$ cat src/rtl/mem_bus_unit_pkg.sv
// Shared types and constants for the load/store bus master.
package mem_bus_unit_pkg;

    localparam int unsigned MEM_ADDR_W = 32;
    localparam int unsigned MEM_DATA_W = 32;
    localparam int unsigned MEM_BE_W   = 4;
    localparam int unsigned MEM_TMO_W  = 16;

    localparam logic [1:0] MEM_UNIT_BYTE = 2'b00;
    localparam logic [1:0] MEM_UNIT_HALF = 2'b01;
    localparam logic [1:0] MEM_UNIT_WORD = 2'b10;

    typedef enum logic [1:0] {
        MEM_FAULT_NONE       = 2'd0,
        MEM_FAULT_MISALIGNED = 2'd1,
        MEM_FAULT_ACCESS     = 2'd2
    } mem_fault_t;

    typedef enum logic [1:0] {
        MEM_BUS_IDLE = 2'd0,
        MEM_BUS_ADDR = 2'd1,
        MEM_BUS_RESP = 2'd2,
        MEM_BUS_DONE = 2'd3
    } mem_bus_state_t;

    // Address-phase payload held stable on the bus until accepted.
    typedef struct packed {
        logic [MEM_ADDR_W-1:0] addr;
        logic                  we;
        logic [MEM_BE_W-1:0]   be;
        logic [MEM_DATA_W-1:0] wdata;
    } mem_bus_req_t;

endpackage

$ cat src/rtl/mem_lane_align.sv
// Byte-lane steering for stores and alignment check for all accesses.
module mem_lane_align
    import mem_bus_unit_pkg::*;
(
    input  logic [1:0]            addr_lo_i,
    input  logic [1:0]            unit_i,
    input  logic [MEM_DATA_W-1:0] wd_i,
    output logic [MEM_BE_W-1:0]   be_c,
    output logic [MEM_DATA_W-1:0] wdata_c,
    output logic                  misaligned_c
);

    // Lane enables, replicated store data and misalignment per access size.
    always_comb begin
        be_c         = '0;
        wdata_c      = '0;
        misaligned_c = 1'b0;
        case (unit_i)
            MEM_UNIT_BYTE: begin
                be_c    = 4'b0001 << addr_lo_i;
                wdata_c = {4{wd_i[7:0]}};
            end
            MEM_UNIT_HALF: begin
                be_c         = 4'b0011 << {addr_lo_i[1], 1'b0};
                wdata_c      = {2{wd_i[15:0]}};
                misaligned_c = addr_lo_i[0];
            end
            MEM_UNIT_WORD: begin
                be_c         = 4'b1111;
                wdata_c      = wd_i;
                misaligned_c = |addr_lo_i;
            end
            default: begin
                misaligned_c = 1'b1;
            end
        endcase
    end

endmodule

$ cat src/rtl/mem_bus_unit.sv
// Load/store bus master: alignment check, valid/ready address phase,
// rvalid response phase, timeout, and lane-shifted read return.
module mem_bus_unit
    import mem_bus_unit_pkg::*;
#(
    parameter int unsigned TIMEOUT_CYCLES = 255
) (
    input  logic                  clk,
    input  logic                  reset,
    input  logic                  req,
    input  logic                  we,
    input  logic [MEM_ADDR_W-1:0] addr,
    input  logic [MEM_DATA_W-1:0] wd,
    input  logic [1:0]            unit,
    output logic [MEM_DATA_W-1:0] rd,
    output logic                  busy,
    output logic                  done,
    output logic                  fault,
    output mem_fault_t            fault_code,
    output logic [MEM_ADDR_W-1:0] fault_addr,
    output logic                  bus_valid,
    input  logic                  bus_ready,
    output logic [MEM_ADDR_W-1:0] bus_addr,
    output logic                  bus_we,
    output logic [MEM_BE_W-1:0]   bus_be,
    output logic [MEM_DATA_W-1:0] bus_wdata,
    input  logic                  bus_rvalid,
    input  logic [MEM_DATA_W-1:0] bus_rdata
);

    localparam logic [MEM_TMO_W-1:0] TMO_LAST = MEM_TMO_W'(TIMEOUT_CYCLES - 32'd1);

    mem_bus_state_t        state_q, state_d;
    mem_bus_req_t          breq_q, breq_d;
    mem_fault_t            code_q, code_d;
    logic [MEM_TMO_W-1:0]  cnt_q, cnt_d;
    logic [MEM_DATA_W-1:0] rd_q, rd_d;
    logic [MEM_ADDR_W-1:0] fault_addr_q, fault_addr_d;
    logic                  busy_q, busy_d;
    logic                  done_q, done_d;
    logic                  fault_q, fault_d;
    logic                  valid_q, valid_d;

    logic [MEM_BE_W-1:0]   be_c;
    logic [MEM_DATA_W-1:0] wdata_c;
    logic                  misaligned_c;
    logic [MEM_DATA_W-1:0] rdata_shift_c;
    logic                  tmo_c;

    mem_lane_align u_lane_align (
        .addr_lo_i    (addr[1:0]),
        .unit_i       (unit),
        .wd_i         (wd),
        .be_c         (be_c),
        .wdata_c      (wdata_c),
        .misaligned_c (misaligned_c)
    );

    // fault_addr holds the captured address, so its low bits select the read lane.
    assign rdata_shift_c = bus_rdata >> {fault_addr_q[1:0], 3'b000};
    assign tmo_c         = (cnt_q == TMO_LAST);

    // Next-state and registered-output logic.
    always_comb begin
        state_d      = state_q;
        breq_d       = breq_q;
        code_d       = MEM_FAULT_NONE;
        cnt_d        = cnt_q;
        rd_d         = rd_q;
        fault_addr_d = fault_addr_q;
        done_d       = 1'b0;
        fault_d      = 1'b0;
        valid_d      = valid_q;
        case (state_q)
            MEM_BUS_IDLE: begin
                if (req) begin
                    fault_addr_d = addr;
                    if (misaligned_c) begin
                        state_d = MEM_BUS_DONE;
                        done_d  = 1'b1;
                        fault_d = 1'b1;
                        code_d  = MEM_FAULT_MISALIGNED;
                    end else begin
                        state_d      = MEM_BUS_ADDR;
                        valid_d      = 1'b1;
                        breq_d.addr  = {addr[MEM_ADDR_W-1:2], 2'b00};
                        breq_d.we    = we;
                        breq_d.be    = be_c;
                        breq_d.wdata = wdata_c;
                        cnt_d        = '0;
                    end
                end
            end
            MEM_BUS_ADDR: begin
                cnt_d = cnt_q + MEM_TMO_W'(1);
                if (bus_ready && bus_rvalid) begin
                    state_d = MEM_BUS_DONE;
                    valid_d = 1'b0;
                    done_d  = 1'b1;
                    if (!breq_q.we) begin
                        rd_d = rdata_shift_c;
                    end
                end else if (tmo_c) begin
                    state_d = MEM_BUS_DONE;
                    valid_d = 1'b0;
                    done_d  = 1'b1;
                    fault_d = 1'b1;
                    code_d  = MEM_FAULT_ACCESS;
                end else if (bus_ready) begin
                    state_d = MEM_BUS_RESP;
                    valid_d = 1'b0;
                end
            end
            MEM_BUS_RESP: begin
                cnt_d = cnt_q + MEM_TMO_W'(1);
                if (bus_rvalid) begin
                    state_d = MEM_BUS_DONE;
                    done_d  = 1'b1;
                    if (!breq_q.we) begin
                        rd_d = rdata_shift_c;
                    end
                end else if (tmo_c) begin
                    state_d = MEM_BUS_DONE;
                    done_d  = 1'b1;
                    fault_d = 1'b1;
                    code_d  = MEM_FAULT_ACCESS;
                end
            end
            MEM_BUS_DONE: begin
                state_d = MEM_BUS_IDLE;
            end
            default: begin
                state_d = MEM_BUS_IDLE;
                valid_d = 1'b0;
            end
        endcase
        busy_d = (state_d != MEM_BUS_IDLE);
    end

    // State and output registers with synchronous active-low reset.
    always_ff @(posedge clk) begin
        if (!reset) begin
            state_q      <= MEM_BUS_IDLE;
            breq_q       <= '0;
            code_q       <= MEM_FAULT_NONE;
            cnt_q        <= '0;
            rd_q         <= '0;
            fault_addr_q <= '0;
            busy_q       <= 1'b0;
            done_q       <= 1'b0;
            fault_q      <= 1'b0;
            valid_q      <= 1'b0;
        end else begin
            state_q      <= state_d;
            breq_q       <= breq_d;
            code_q       <= code_d;
            cnt_q        <= cnt_d;
            rd_q         <= rd_d;
            fault_addr_q <= fault_addr_d;
            busy_q       <= busy_d;
            done_q       <= done_d;
            fault_q      <= fault_d;
            valid_q      <= valid_d;
        end
    end

    assign rd         = rd_q;
    assign busy       = busy_q;
    assign done       = done_q;
    assign fault      = fault_q;
    assign fault_code = code_q;
    assign fault_addr = fault_addr_q;
    assign bus_valid  = valid_q;
    assign bus_addr   = breq_q.addr;
    assign bus_we     = breq_q.we;
    assign bus_be     = breq_q.be;
    assign bus_wdata  = breq_q.wdata;

endmodule

$ cat config.mk
export PLATFORM = ihp-sg13g2
export DESIGN_NAME = mem_bus_unit
export DESIGN_NICKNAME = d
export VERILOG_FILES = /design/src/rtl/mem_bus_unit_pkg.sv /design/src/rtl/mem_lane_align.sv /design/src/rtl/mem_bus_unit.sv
export SDC_FILE = /design/constraint.sdc
export NUM_CORES = 1
export LEC_CHECK = 0
export BUFFER_PORTS_ARGS = -buffer_cell sg13g2_buf_2
export CORE_UTILIZATION = 45
export DETAILED_ROUTE_END_ITERATION = 6
export GPL_TIMING_DRIVEN = 0
export HOLD_SLACK_MARGIN = 0.12
export PLACE_DENSITY = 0.78
export SETUP_SLACK_MARGIN = 0.15
export SYNTH_ARGS = -nofsm -noshare
export SYNTH_HDL_FRONTEND = slang
export SYNTH_SLANG_ARGS = --single-unit
$ cat constraint.sdc
create_clock -name clk -period 1.58 [get_ports clk]
set_input_delay 0.474 -clock clk [delete_from_list [all_inputs] [get_ports clk]]
set_output_delay 0.474 -clock clk [all_outputs]
set_load 0.01 [all_outputs]
# Word-level counts from Yosys, hierarchy flattened

Cells that the tools add are included.
Widths: inputs -> output; s select.

Shifts and indexed selects: 3
Reductions and logical operators: 14
Bitwise gates (word level): 1
Add/subtract/negate cells: 1
Equality and inequality tests: 11
Mux-type cells: 39

Operators by type and width:

| operator              | number |
|---|---|
| $mux 32               | 3 |
| $pmux 32 s3           | 1 |
| $pmux 32 s2           | 1 |
| $mux 16               | 2 |
| $pmux 16 s2           | 1 |
| $shr 32x5->32         | 1 |
| $mux 2                | 10 |
| $add 16x1->16 const B | 1 |
| $eq 16x8->1 const B   | 1 |
| $mux 1                | 14 |
| $pmux 4 s3            | 1 |
| $pmux 1 s3            | 3 |
| $reduce_and 3->1      | 3 |
| $ne 2x2->1 const B    | 4 |
| $pmux 2 s4            | 1 |
| $reduce_bool 2->1     | 4 |
| $eq 2x2->1 const B    | 3 |
| $pmux 2 s3            | 1 |
| $eq 2x1->1 const B    | 2 |
| $logic_not 2->1       | 2 |
| $ne 4x4->1 const B    | 1 |
| $reduce_and 4->1      | 1 |
| $reduce_or 2->1       | 2 |
| $shl 1x2->4 const A   | 1 |
| other kinds (5)       | 5 |

Register bits: 155
Word-level logic and storage cells: 82
Output and inout port bits: 139
Input bits: 104

# Depth between registers and ports, before layout

Gate-level depths: netlist of the first run.

Word-level depth: 6
Gate-level depth with buffers: 8
Mapped depth without buffers: 4

# Hierarchy

From an unflattened synthesis of the first run, not the netlist that was laid out.

Cell total of the unflattened synthesis: 778
Area, all modules: 14008.9 um2

By module, submodules not included:

| module         | area each (um2) | cells each | sequential area each (um2) | times used |
|---|---|---|---|---|
| mem_bus_unit   | 13136.2         | 689        | 7593.3                     | 1 |
| mem_lane_align | 872.7           | 89         | 0.0                        | 1 |

# Least setup slack after synthesis of the first run

No wires, ideal clock.

Path type: input to register
Start: in unit[0]
End: reg breq_q, in the netlist bus_wdata[25]
Setup slack: 234 ps
Cell stages on the path: 8
Buffers on the path: 4
Required time: 1452 ps
Setup time: 128 ps
Arrival: 1218 ps
Cell sequence: buf_16 o21ai_1 a21o_2 buf_16 buf_16 buf_16 a21oi_1 nor3_2

Word-level cells in the longest chain between the ends: 4
Elaborated cells between the ends (all ways): 7
Those cells by class: eq/ne: 2; mux: 2; bitwise: 1; reduce/logical: 2

Ends and longest elaborated chain:

| element                            | line                 | RTL |
|---|---|---|
| start, declared                    | mem_bus_unit.sv:14   | `input logic [1:0] unit,` |
| $eq 2x2->1 (tied with other cells) | mem_lane_align.sv:18 | `case (unit_i)` |
| $pmux 1 s3                         | mem_lane_align.sv:18 |  |
| $not 1->1 (no source line)         | n/a                  |  |
| $reduce_and 3->1 (no source line)  | n/a                  |  |
| end signal, assigned               | mem_bus_unit.sv:155  | `breq_q <= breq_d;` |
| end, declared                      | mem_bus_unit.sv:34   | `mem_bus_req_t breq_q, breq_d;` |

Parallel ways exist; a longest one is shown, timed or not.
A chain may end at the register's enable or synchronous reset.

# Final worst setup path of the first run

Start: in addr[1]
End: reg breq_q, in the netlist bus_wdata[13]

Word-level cells in the longest chain between the ends: 4

Ends and longest elaborated chain:

| element                           | line                 | RTL |
|---|---|---|
| start, declared                   | mem_bus_unit.sv:12   | `input logic [MEM_ADDR_W-1:0] addr,` |
| $reduce_or 2->1                   | mem_lane_align.sv:31 | `misaligned_c = \|addr_lo_i;` |
| $pmux 1 s3                        | mem_lane_align.sv:18 |  |
| $not 1->1 (no source line)        | n/a                  |  |
| $reduce_and 3->1 (no source line) | n/a                  |  |

No other way between the ends.

==> key figures, run 1 <==
Final layout
  • Area grow syn2layout: 36.28%
  • Final nets: 1539
  • Fin util: 63.01%
  • # diodes: 0
  • # fillers: 1747
  • Share of layout cells above drive strength 1: 28.23%
  • Area used by multi-input combinational logic: 6613 um^2
  • Register area: 7595 um^2

Route
  • Via density: 5.916
  • Metal2 WL: 22160 um
  • Routed Antenna Nets: 0
  • First DRT Iteration DRCs: 718
  • WL/cell: 30.16 um
  • DRT Pass-1 Iters: 5
  • Vias: 8507
  • Metal3 WL post-DR: 19220 um
  • DR WL Metal4: 1963 um
  • WL final: 43370 um
  • DRC: 0

Clocking
  • Worst-path clk slew: 0.02 ns
  • Clock Latency Late Sink: 0.37 ns
  • CTS tree: done
  • H-tree depth reported by CTS: 5
  • Root Buffer: buf_8
  • Total CTS buffers: 49
  • Clock tree sinks: 155
  • Max Root-Sink Buffers: 3

Setup path
  • CP Buf/Inv Count: 6
  • Crit Path Max Fanout: 8
  • Cell Chain, Critical Path: buf_2 -> o21ai_1 -> a21o_2 -> buf_16 -> buf_16 -> buf_8 -> buf_16 -> buf_2 -> a21oi_1 -> nor3_2
  • R2R Setup Slk: 0.22 ns
  • CP peak stage delay: 0.17 ns
  • WP data required: 1.81 ns
  • Critical Path Slowest Stage Cell: a21o_2
  • Startpoint type of the worst setup path: input port
  • CP arrival: 1.61 ns
  • Cell repeated most along the worst path: buf_16
  • Top delay family on crit path: buffers and inverters
  • Setup crit end kind: register
  • Setup CP Type: input port to register

Timing
  • Setup-failing EPs final: 0
  • Post-route clock period utilization: 87.10%
  • Min Hold Slack: 0.2872 ns
  • Setup WS post-layout: 0.2038 ns
  • Final hold viol count: 0
  • Setup TNS: 0 ns
  • Pins Over Slew Limit: 0
  • Clock Skew: 0.006009 ns
  • Worst-Margin Slew: 0.2793 ns
  • Fmax: 726.6 MHz
  • Final Critical Period: 1.376 ns
  • Max-fanout violation count: 1
  • Slew headroom: 88.86%
  • RSZ-0062 raised after global routing: false

Floorplan
  • Placeable Area: 33700 um^2
  • Total Die Area: 48880 um^2
  • Site Rows: 48
  • Initial Util: 46.24%
  • Die Y: 221.1 um
  • Io pins: 243
  • # Taps: 0
  • Die Width: 221.1 um

Run status
  • Status: finished with violations
  • Failing checks: max-fanout violations

Power and ir drop
  • Peak supply drop: 15.22 mV
  • Pwr Total: 11.77 mW
  • PwrDens: 554.0 nW/um^2
  • Static leakage: 924.7 nW

Global route
  • Largest net degree at the start of global routing: 17
  • Total gr overflow: 0
  • Gr usage total: 11.62%
  • Vias in the first global route: 8748
  • Initial antenna violation count: 0
  • First-pass GRT wire length: 64320 um

Logic synthesis
  • Post-synth top area cell: dfrbpq_1
  • Post-synthesis register bit count: 155
  • Cell with the most instances after synthesis: a21oi_1
  • Ys flop type: dfrbpq_1
  • Post-synthesis sequential area ratio: 48.73%
  • Post-Synthesis Cell Area: 15580 um^2
  • Synth Instances: 905
  • Syn avg cell area: 17.22 um^2
  • Synth top cells by count: a21oi_1 (157), dfrbpq_1 (155), nand2_1 (96), o21ai_1 (56), nand3_1 (54)
  • Library cells used by synthesis: 33
  • Syn. warnings: 1
  • Yosys top cell area share: 48.73%
  • Largest cells by area after synthesis: dfrbpq_1 (49%), a21oi_1 (9.1%), mux2_1 (5.1%)

Placed design
  • Port buffer count: 238
  • GPL Wtd Cong: 0.5638
  • Hpwl dp: 35170 um
  • Pre-CTS setup slack: -0.5825 ns

Min path
  • Hold crit path type: input port to register

Flow run
  • Max cap viols: 0
## flip-flops by register name (all words and copies together) (netlist names), 2 cells and up
signal / count
bus_be: 4
bus_addr: 30
rd: 32
fault_addr: 32
fault_code: 2
cnt_q: 16
bus_wdata: 32
state_q: 2
## placed cells by master (no fill, tap or decap), drive strengths merged, types with 20 or more instances in the layout
| cell type | instances |
|---|---|
| nand2b | 41 |
| inv | 20 |
| nand3 | 54 |
| mux2 | 44 |
| o21ai | 56 |
| nor3 | 28 |
| a22oi | 33 |
| buf | 471 |
| and3 | 27 |
| nand2 | 96 |
| a21oi | 158 |
| tiehi | 155 |
| dfrbpq | 155 |
## worst register-to-register path, stage by stage, from the launching register on
cell	delay, ns
dfrbpq_2	0.19
buf_8	0.08
buf_4	0.09
nor2b_2	0.10
nand3_1	0.15
buf_4	0.12
buf_1	0.15
a21oi_1	0.16
mux2_1	0.19
## path summary, 6_finish.rpt
path | end | cells past startpoint | start
min reg2reg | fault_addr[23]$_SDFFE_PN0P_ | 2 | fault_addr[23]$_SDFFE_PN0P_
max | bus_wdata[13]$_SDFFE_PN0P_ | 10 | addr[1]
min | bus_we$_SDFFE_PN0P_ | 3 | we
max reg2reg | cnt_q[6]$_SDFFE_PN0P_ | 8 | state_q[0]$_SDFF_PN0_
## cells by family after synthesis
group / Yosys count / share of synthesized area (%)
and+or+nand+nor: 319 / 19.01
muxes: 52 / 7.079
AOI/OAI and AO/OA: 263 / 16.15
DFF: 155 / 48.73
xor gates and xnor gates: 1 / 0.09315
buffers and inverters: 113 / 8.838
other: 2 / 0.09315
## routing by layer
| metal | vias to the layer above | part of all wire [%] | GRT usage [%] |
|---|---|---|---|
| Metal5 | - | 0.081 | 0 |
| Metal1 | 4248 | - | - |
| Metal3 | 344 | 44 | 18.53 |
| Metal2 | 3911 | 51 | 28.74 |
| Metal4 | 4 | 4.5 | 0.2155 |
## repair_timing
| action | in CTS | in global routing |
|---|---|---|
| setup buffers | 2 | 2 |
| hold buffers | 0 | 0 |
| cloned | 0 | 0 |
| endpoints found under the setup margin | 131 | 104 |
| pin swaps | 2 | 3 |
| resized for setup | 42 | 21 |
## metrics by stage
stage	cells	cell area [um^2]
final	1438	21240
after global routing	1438	21240
after CTS	1436	21140
after detailed placement	1380	19460
after global placement	1298	18870
after floorplan	1060	16710
## where the power goes
group	total [mW]	internal, mW	switching, mW
Clock	4.35	3.01	1.34
Sequential	5.74	5.65	0.0897
Combinational	1.68	0.762	0.913
## area by class of cell
type / instances / area share, %
clock buffer: 49 / 7.082
tie: 157 / 5.365
buffer: 98 / 6.202
timing repair buffer: 324 / 13.93
clock inverter: 5 / 0.1282
multi-input combinational: 635 / 31.14
sequential: 155 / 35.76
inverter: 15 / 0.3845
No activity file was read; power rests on OpenSTA's default activity.
==> run 2, diff against run 1 <==
CORE_UTILIZATION = 36   (was 45)
PLACE_DENSITY = 0.66   (was 0.78)
REMOVE_ABC_BUFFERS = 1   (was not set)
clock period = 1.3 ns   (was 1.58 ns; I/O delays follow)
==> key figures, run 2 (same netlist as run 1, synthesis figures left out) <==
Run status
  • Status: finished with violations
  • Failing checks: max-fanout violations

Global route
  • First-pass GRT wire length: 60830 um (-5.4%)
  • Vias in the first global route: 8304 (-5.1%)
  • Largest net degree at the start of global routing: 17 (unchanged)
  • Busiest layer in global routing: Metal2
  • Metal3 Usage GRT: 14.49% (-4.0 points)
  • Metal4 GRT Util: 0% (-0.22 points)
  • GRT Metal2 Usage: 22.06% (-6.7 points)
  • Gr usage total: 8.960% (-2.7 points)
  • Total gr overflow: 0 (unchanged)
  • Initial antenna violation count: 0 (unchanged)

Clocking
  • Root Buffer: buf_8
  • H-tree depth reported by CTS: 5 (unchanged)
  • Max Root-Sink Buffers: 3 (unchanged)
  • Clock tree sinks: 155 (unchanged)
  • Worst-path clk slew: 0.03 ns (about the same)
  • Total CTS buffers: 49 (unchanged)
  • CTS tree: done
  • CTS hold repair buffers: 0 (unchanged)
  • Clock Latency Late Sink: 0.38 ns (about the same)

Route
  • DRC: 0 (unchanged)
  • Routed Antenna Nets: 0 (unchanged)
  • Vias: 8098 (-4.8%)
  • First DRT Iteration DRCs: 371 (-48%)
  • Via density: 5.687 (-3.9%)
  • WL/cell: 29.29 um (-2.9%)
  • DRT Pass-1 Iters: 4 (-1)
  • WL final: 41700 um (-3.9%)

Floorplan
  • Die Width: 243.1 um (+9.9%)
  • Die Y: 243.1 um (+9.9%)
  • Io pins: 243 (unchanged)
  • Site Rows: 54 (+13%)
  • Initial Util: 36.82% (-9.4 points)
  • Placeable Area: 42330 um^2 (+26%)
  • # Taps: 0 (unchanged)
  • Total Die Area: 59080 um^2 (+21%)

Setup path
  • R2R Setup Slk: 0.1 ns (-0.12 ns)
  • WP data required: 1.56 ns (-0.25 ns)
  • CP arrival: 1.47 ns (-0.14 ns)
  • Startpoint type of the worst setup path: register
  • Setup CP Type: register to register
  • Worst reg2reg path depth: 10 (+2)
  • Crit Path Max Fanout: 8 (unchanged)
  • Setup crit end kind: register

Power and ir drop
  • Static leakage: 1432 nW (+55%)
  • Power Internal: 11.69 mW (+24%)
  • PwrDens: 663.5 nW/um^2 (+20%)
  • Part of the power in the clock network: 36.8% (-0.2 points)
  • Peak supply drop: 19.70 mV (+29%)
  • Net Sw Power: 2.964 mW (+26%)
  • Sequential share of power: 47.6% (-1.2 points)
  • Combinational Power Share: 15.5% (+1.3 points)
  • Sw Share: 20.22% (+0.30 points)

Final layout
  • Share of layout cells above drive strength 1: 31.74% (+3.5 points)
  • # diodes: 0 (unchanged)
  • Design area: 22090 um^2 (+4.0%)
  • Final nets: 1525 (-0.91%)
  • Fin util: 52.19% (-11 points)
  • Commonest non-fill, non-tap cell in the layout: buf_2
  • Area grow syn2layout: 41.75%
  • Most frequent cells in the layout: buf_2 (265), tiehi (155), dfrbpq_1 (147)

Timing
  • Final Critical Period: 1.202 ns
  • Min Hold Slack: 0.1874 ns (-0.09972 ns)
  • Worst-Margin Slew: 0.4192 ns (+0.1399 ns)
  • Pins Over Slew Limit: 0 (unchanged)
  • Setup-failing EPs final: 0 (unchanged)
  • Slew headroom: 83.28% (-5.6 points)
  • Setup TNS: 0 ns (unchanged)
  • Final hold viol count: 0 (unchanged)
  • Fmax: 831.9 MHz
  • RSZ-0062 raised after global routing: true
  • Post-route clock period utilization: 92.47%
  • Clock Skew: 0.01549 ns (+0.009479 ns)
  • Setup WS post-layout: 0.09787 ns (-0.1059 ns)
  • Max-fanout violation count: 1 (unchanged)

Placed design
  • Hpwl dp: 31860 um (-9.4%)
  • Pre-CTS setup slack: -0.9745 ns (-0.3921 ns)
  • GPL Wtd Cong: 0.5684 (+0.82%)
  • Area after DPL: 18510 um^2 (-4.9%)
  • Port buffer count: 240 (+0.84%)

Min path
  • Worst hold path depth: 3 (unchanged)
  • Hold crit path type: input port to register

Flow run
  • Max cap viols: 0 (unchanged)
run 2: cell types whose count changed in the layout (fill, tap and decap cells not counted), sizes merged:
cell	before	now
buf	471	457
run 2: cell type report:
type / count / area [um^2]
inverters: 15 / 83.46
flip-flops and latches: 155 / 7608
tie cells: 157 / 1139
repair buffers: 408 / 4982
clock inverters: 5 / 27.22
multi-input cells: 635 / 6746
fillers: 2392 / 20240
clock buffers: 49 / 1504
run 2: per-stage QoR:
step | cells | power (mW)
6_report | 1424 | 14.66
5_1_grt | 1424 | 15.16
4_1_cts | 1398 | 14.42
3_5_place_dp | 1329 | 8.690
3_3_place_gp | 1202 | 8.623
2_1_floorplan | 962 | 7.916
run 2: timing repair:
action / 4_1_cts / 5_1_grt
pin swaps: 14 / 32
endpoints found under the hold margin: 0 / 0
resized for setup: 198 / 97
endpoints found under the setup margin: 156 / 104
setup buffers: 16 / 26
run 2: final timing paths:
path                                   start                          end
setup / recovery       state_q[1]$_SDFF_PN0_   bus_wdata[21]$_SDFFE_PN0P_
hold / removal                      addr[31]  fault_addr[31]$_SDFFE_PN0P_
setup reg to reg       state_q[1]$_SDFF_PN0_   bus_wdata[21]$_SDFFE_PN0P_
hold reg to reg   bus_wdata[29]$_SDFFE_PN0P_   bus_wdata[29]$_SDFFE_PN0P_
run 2: power groups by stage:
stage | Combinational (mW) | Sequential [mW] | Clock [mW]
final | 2.28 | 6.98 | 5.40
after floorplan | 0.829 | 7.09 | 0
after detailed placement | 1.66 | 7.03 | 0
after CTS | 2.00 | 6.98 | 5.45
after global routing | 2.46 | 7.00 | 5.70
after global placement | 1.57 | 7.06 | 0
run 2: critical path, stage by stage, from the launching register on:
cell      delay (ns)
dfrbpq_2        0.19
buf_8           0.09
nor2_2          0.07
and2_1          0.11
buf_8           0.09
buf_2           0.09
buf_8           0.08
buf_8           0.08
buf_8           0.08
a21o_1          0.09
and3_1          0.12
run 2: metal layers:
metal | part of all wire (%) | wire (um) | up-vias
Metal5 | 0 | 0 | -
Metal4 | 1.5 | 617 | 0
Metal2 | 54 | 22460 | 3783
Metal1 | - | - | 4230
Metal3 | 45 | 18630 | 85
==> run 3, diff against run 2 <==
MAX_ROUTING_LAYER = Metal4   (was not set)
==> key figures, run 3 (same netlist as run 1, synthesis figures left out) <==
Route
  • DRT Pass-1 Iters: 4 (unchanged)
  • DRC: 0 (unchanged)
  • WL/cell: 29.30 um (about the same)
  • Vias: 8172 (+0.91%)
  • Routed Antenna Nets: 0 (unchanged)
  • First DRT Iteration DRCs: 430 (+16%)
  • Via density: 5.719 (+0.56%)
  • WL final: 41860 um (+0.38%)

Clocking
  • Worst-path clk slew: 0.03 ns (about the same)
  • Max Root-Sink Buffers: 3 (unchanged)
  • Clock Latency Late Sink: 0.38 ns (about the same)
  • Root Buffer: buf_8
  • CTS tree: done
  • Clock tree sinks: 155 (unchanged)
  • H-tree depth reported by CTS: 5 (unchanged)
  • Total CTS buffers: 49 (unchanged)

Global route
  • Largest net degree at the start of global routing: 17 (unchanged)
  • Vias in the first global route: 8364 (+0.72%)
  • Initial antenna violation count: 0 (unchanged)
  • First-pass GRT wire length: 60960 um (+0.20%)
  • Total gr overflow: 0 (unchanged)
  • Gr usage total: 12.37% (+3.4 points)

Run status
  • Status: finished with violations
  • Failing checks: max-fanout violations

Floorplan
  • Initial Util: 36.82% (unchanged)
  • Placeable Area: 42330 um^2 (unchanged)
  • Die Y: 243.1 um (unchanged)
  • # Taps: 0 (unchanged)
  • Die Width: 243.1 um (unchanged)
  • Io pins: 243 (unchanged)
  • Total Die Area: 59080 um^2 (unchanged)
  • Site Rows: 54 (unchanged)

Setup path
  • CP arrival: 1.48 ns (about the same)
  • Startpoint type of the worst setup path: register
  • R2r endpoint: bus_wdata[21]$_SDFFE_PN0P_
  • R2R Setup Slk: 0.08 ns (-0.02 ns)
  • Critical R2R Launch: state_q[1]$_SDFF_PN0_
  • Crit Path Max Fanout: 8 (unchanged)
  • WP data required: 1.56 ns (about the same)
  • Setup crit end kind: register
  • Crit path to: bus_wdata[21]$_SDFFE_PN0P_
  • Setup CP Type: register to register
  • Worst reg2reg path depth: 10 (unchanged)
  • CP startpoint: state_q[1]$_SDFF_PN0_

Timing
  • Slew headroom: 82.91% (-0.38 points)
  • Setup TNS: 0 ns (unchanged)
  • Setup-failing EPs final: 0 (unchanged)
  • Final Critical Period: 1.222 ns (+0.01993 ns)
  • Clock Skew: 0.01660 ns (+0.001113 ns)
  • Pins Over Slew Limit: 0 (unchanged)
  • Max-fanout violation count: 1 (unchanged)
  • RSZ-0062 raised after global routing: true
  • Fmax: 818.3 MHz (-1.6%)
  • Post-route clock period utilization: 94.00% (+1.5 points)
  • Min Hold Slack: 0.1879 ns (+0.0004930 ns)
  • Final hold viol count: 0 (unchanged)
  • Worst-Margin Slew: 0.4286 ns (+0.009479 ns)

Final layout
  • Layout Cells excl Fill: 1429 (+0.35%)
  • Share of layout cells above drive strength 1: 31.14% (-0.60 points)
  • Final nets: 1530 (+0.33%)
  • Most frequent cells in the layout: buf_2 (267), tiehi (155), a21oi_1 (145)
  • Area grow syn2layout: 41.41%
  • # diodes: 0 (unchanged)
  • Design area: 22040 um^2 (-0.24%)
  • Commonest non-fill, non-tap cell in the layout: buf_2

Power and ir drop
  • Static leakage: 1435 nW (+0.25%)
  • Peak supply drop: 20.79 mV (+5.5%)
  • PwrDens: 664.4 nW/um^2 (+0.14%)
  • Pwr Total: 14.64 mW (about the same)

Min path
  • Min-delay src: addr[31]
  • Hold crit path type: input port to register

Placed design
  • GPL Wtd Cong: 0.7146 (+26%)
  • Area after DPL: 18510 um^2 (unchanged)
  • Port buffer count: 240 (unchanged)
  • Inst Count DP: 1329 (unchanged)
  • Hpwl dp: 31860 um (unchanged)

Flow run
  • Max cap viols: 0 (unchanged)
run 3: changes by cell type in the layout (fill, tap and decap cells not counted):
| cell | delta |
|---|---|
| buf_1 | +2 |
| a21oi_1 | +11 |
| buf_16 | -1 |
| buf_2 | +2 |
| dlygate4sd3_1 | +2 |
| dfrbpq_1 | -3 |
| buf_8 | -2 |
| buf_4 | +2 |
| dfrbpq_2 | +3 |
| a21oi_2 | -11 |
run 3: timing repair:
| action | CTS | global route |
|---|---|---|
| gates resized for setup | 198 | 80 |
| endpoints found under the hold margin | 0 | 2 |
| setup buffers | 16 | 29 |
| pin swaps | 14 | 27 |
| cloned | 0 | 0 |
| endpoints found under the setup margin | 156 | 103 |
| hold buffers | 0 | 2 |
run 3: worst min-delay path by stage:
stage                                  endpoint  cells past startpoint
floorplan                 cnt_q[8]$_SDFFE_PN0P_                      2
global placement     bus_wdata[10]$_SDFFE_PN0P_                      2
detailed placement   bus_wdata[31]$_SDFFE_PN0P_                      2
CTS                 fault_addr[25]$_SDFFE_PN0P_                      3
global route          bus_addr[19]$_SDFFE_PN0P_                      3
finish              fault_addr[31]$_SDFFE_PN0P_                      3
run 3: layer usage:
layer   wire (um)  track usage [%]  up-vias
Metal2      22330            22.05     3828
Metal5          0                -        -
Metal3      18850            14.50      111
Metal4        680                0        0
Metal1          -                -     4233
run 3: layout make-up:
| cell class | count | area [um^2] |
|---|---|---|
| multi-input cells | 635 | 6686 |
| flip-flops and latches | 155 | 7613 |
| clock buffers | 49 | 1504 |
| inverters | 15 | 83.46 |
| repair buffers | 413 | 4984 |
| tie cells | 157 | 1139 |
| fillers | 2387 | 20290 |
| clock inverters | 5 | 27.22 |
run 3: metrics by stage:
stage / utilization, % / worst slack [ns]
2_1_floorplan: - / -1.003
4_1_cts: 49.91 / 0.1281
5_1_grt: 52.07 / 0.06185
3_5_place_dp: 43.74 / -0.9745
6_report: 52.07 / 0.07794
3_3_place_gp: 41.56 / -2.299
run 3: worst max-delay path, stage by stage, from the launching register on:
cell	delay, ns
dfrbpq_2	0.19
buf_8	0.08
nor2_2	0.08
and2_1	0.13
buf_8	0.10
buf_2	0.09
buf_8	0.08
buf_8	0.08
buf_8	0.08
a21o_1	0.09
and3_1	0.11
run 3: report_power, final:
group	internal (mW)	total, mW	switching, mW
clock network	3.66	5.40	1.74
logic	1.15	2.26	1.11
registers	6.87	6.98	0.113
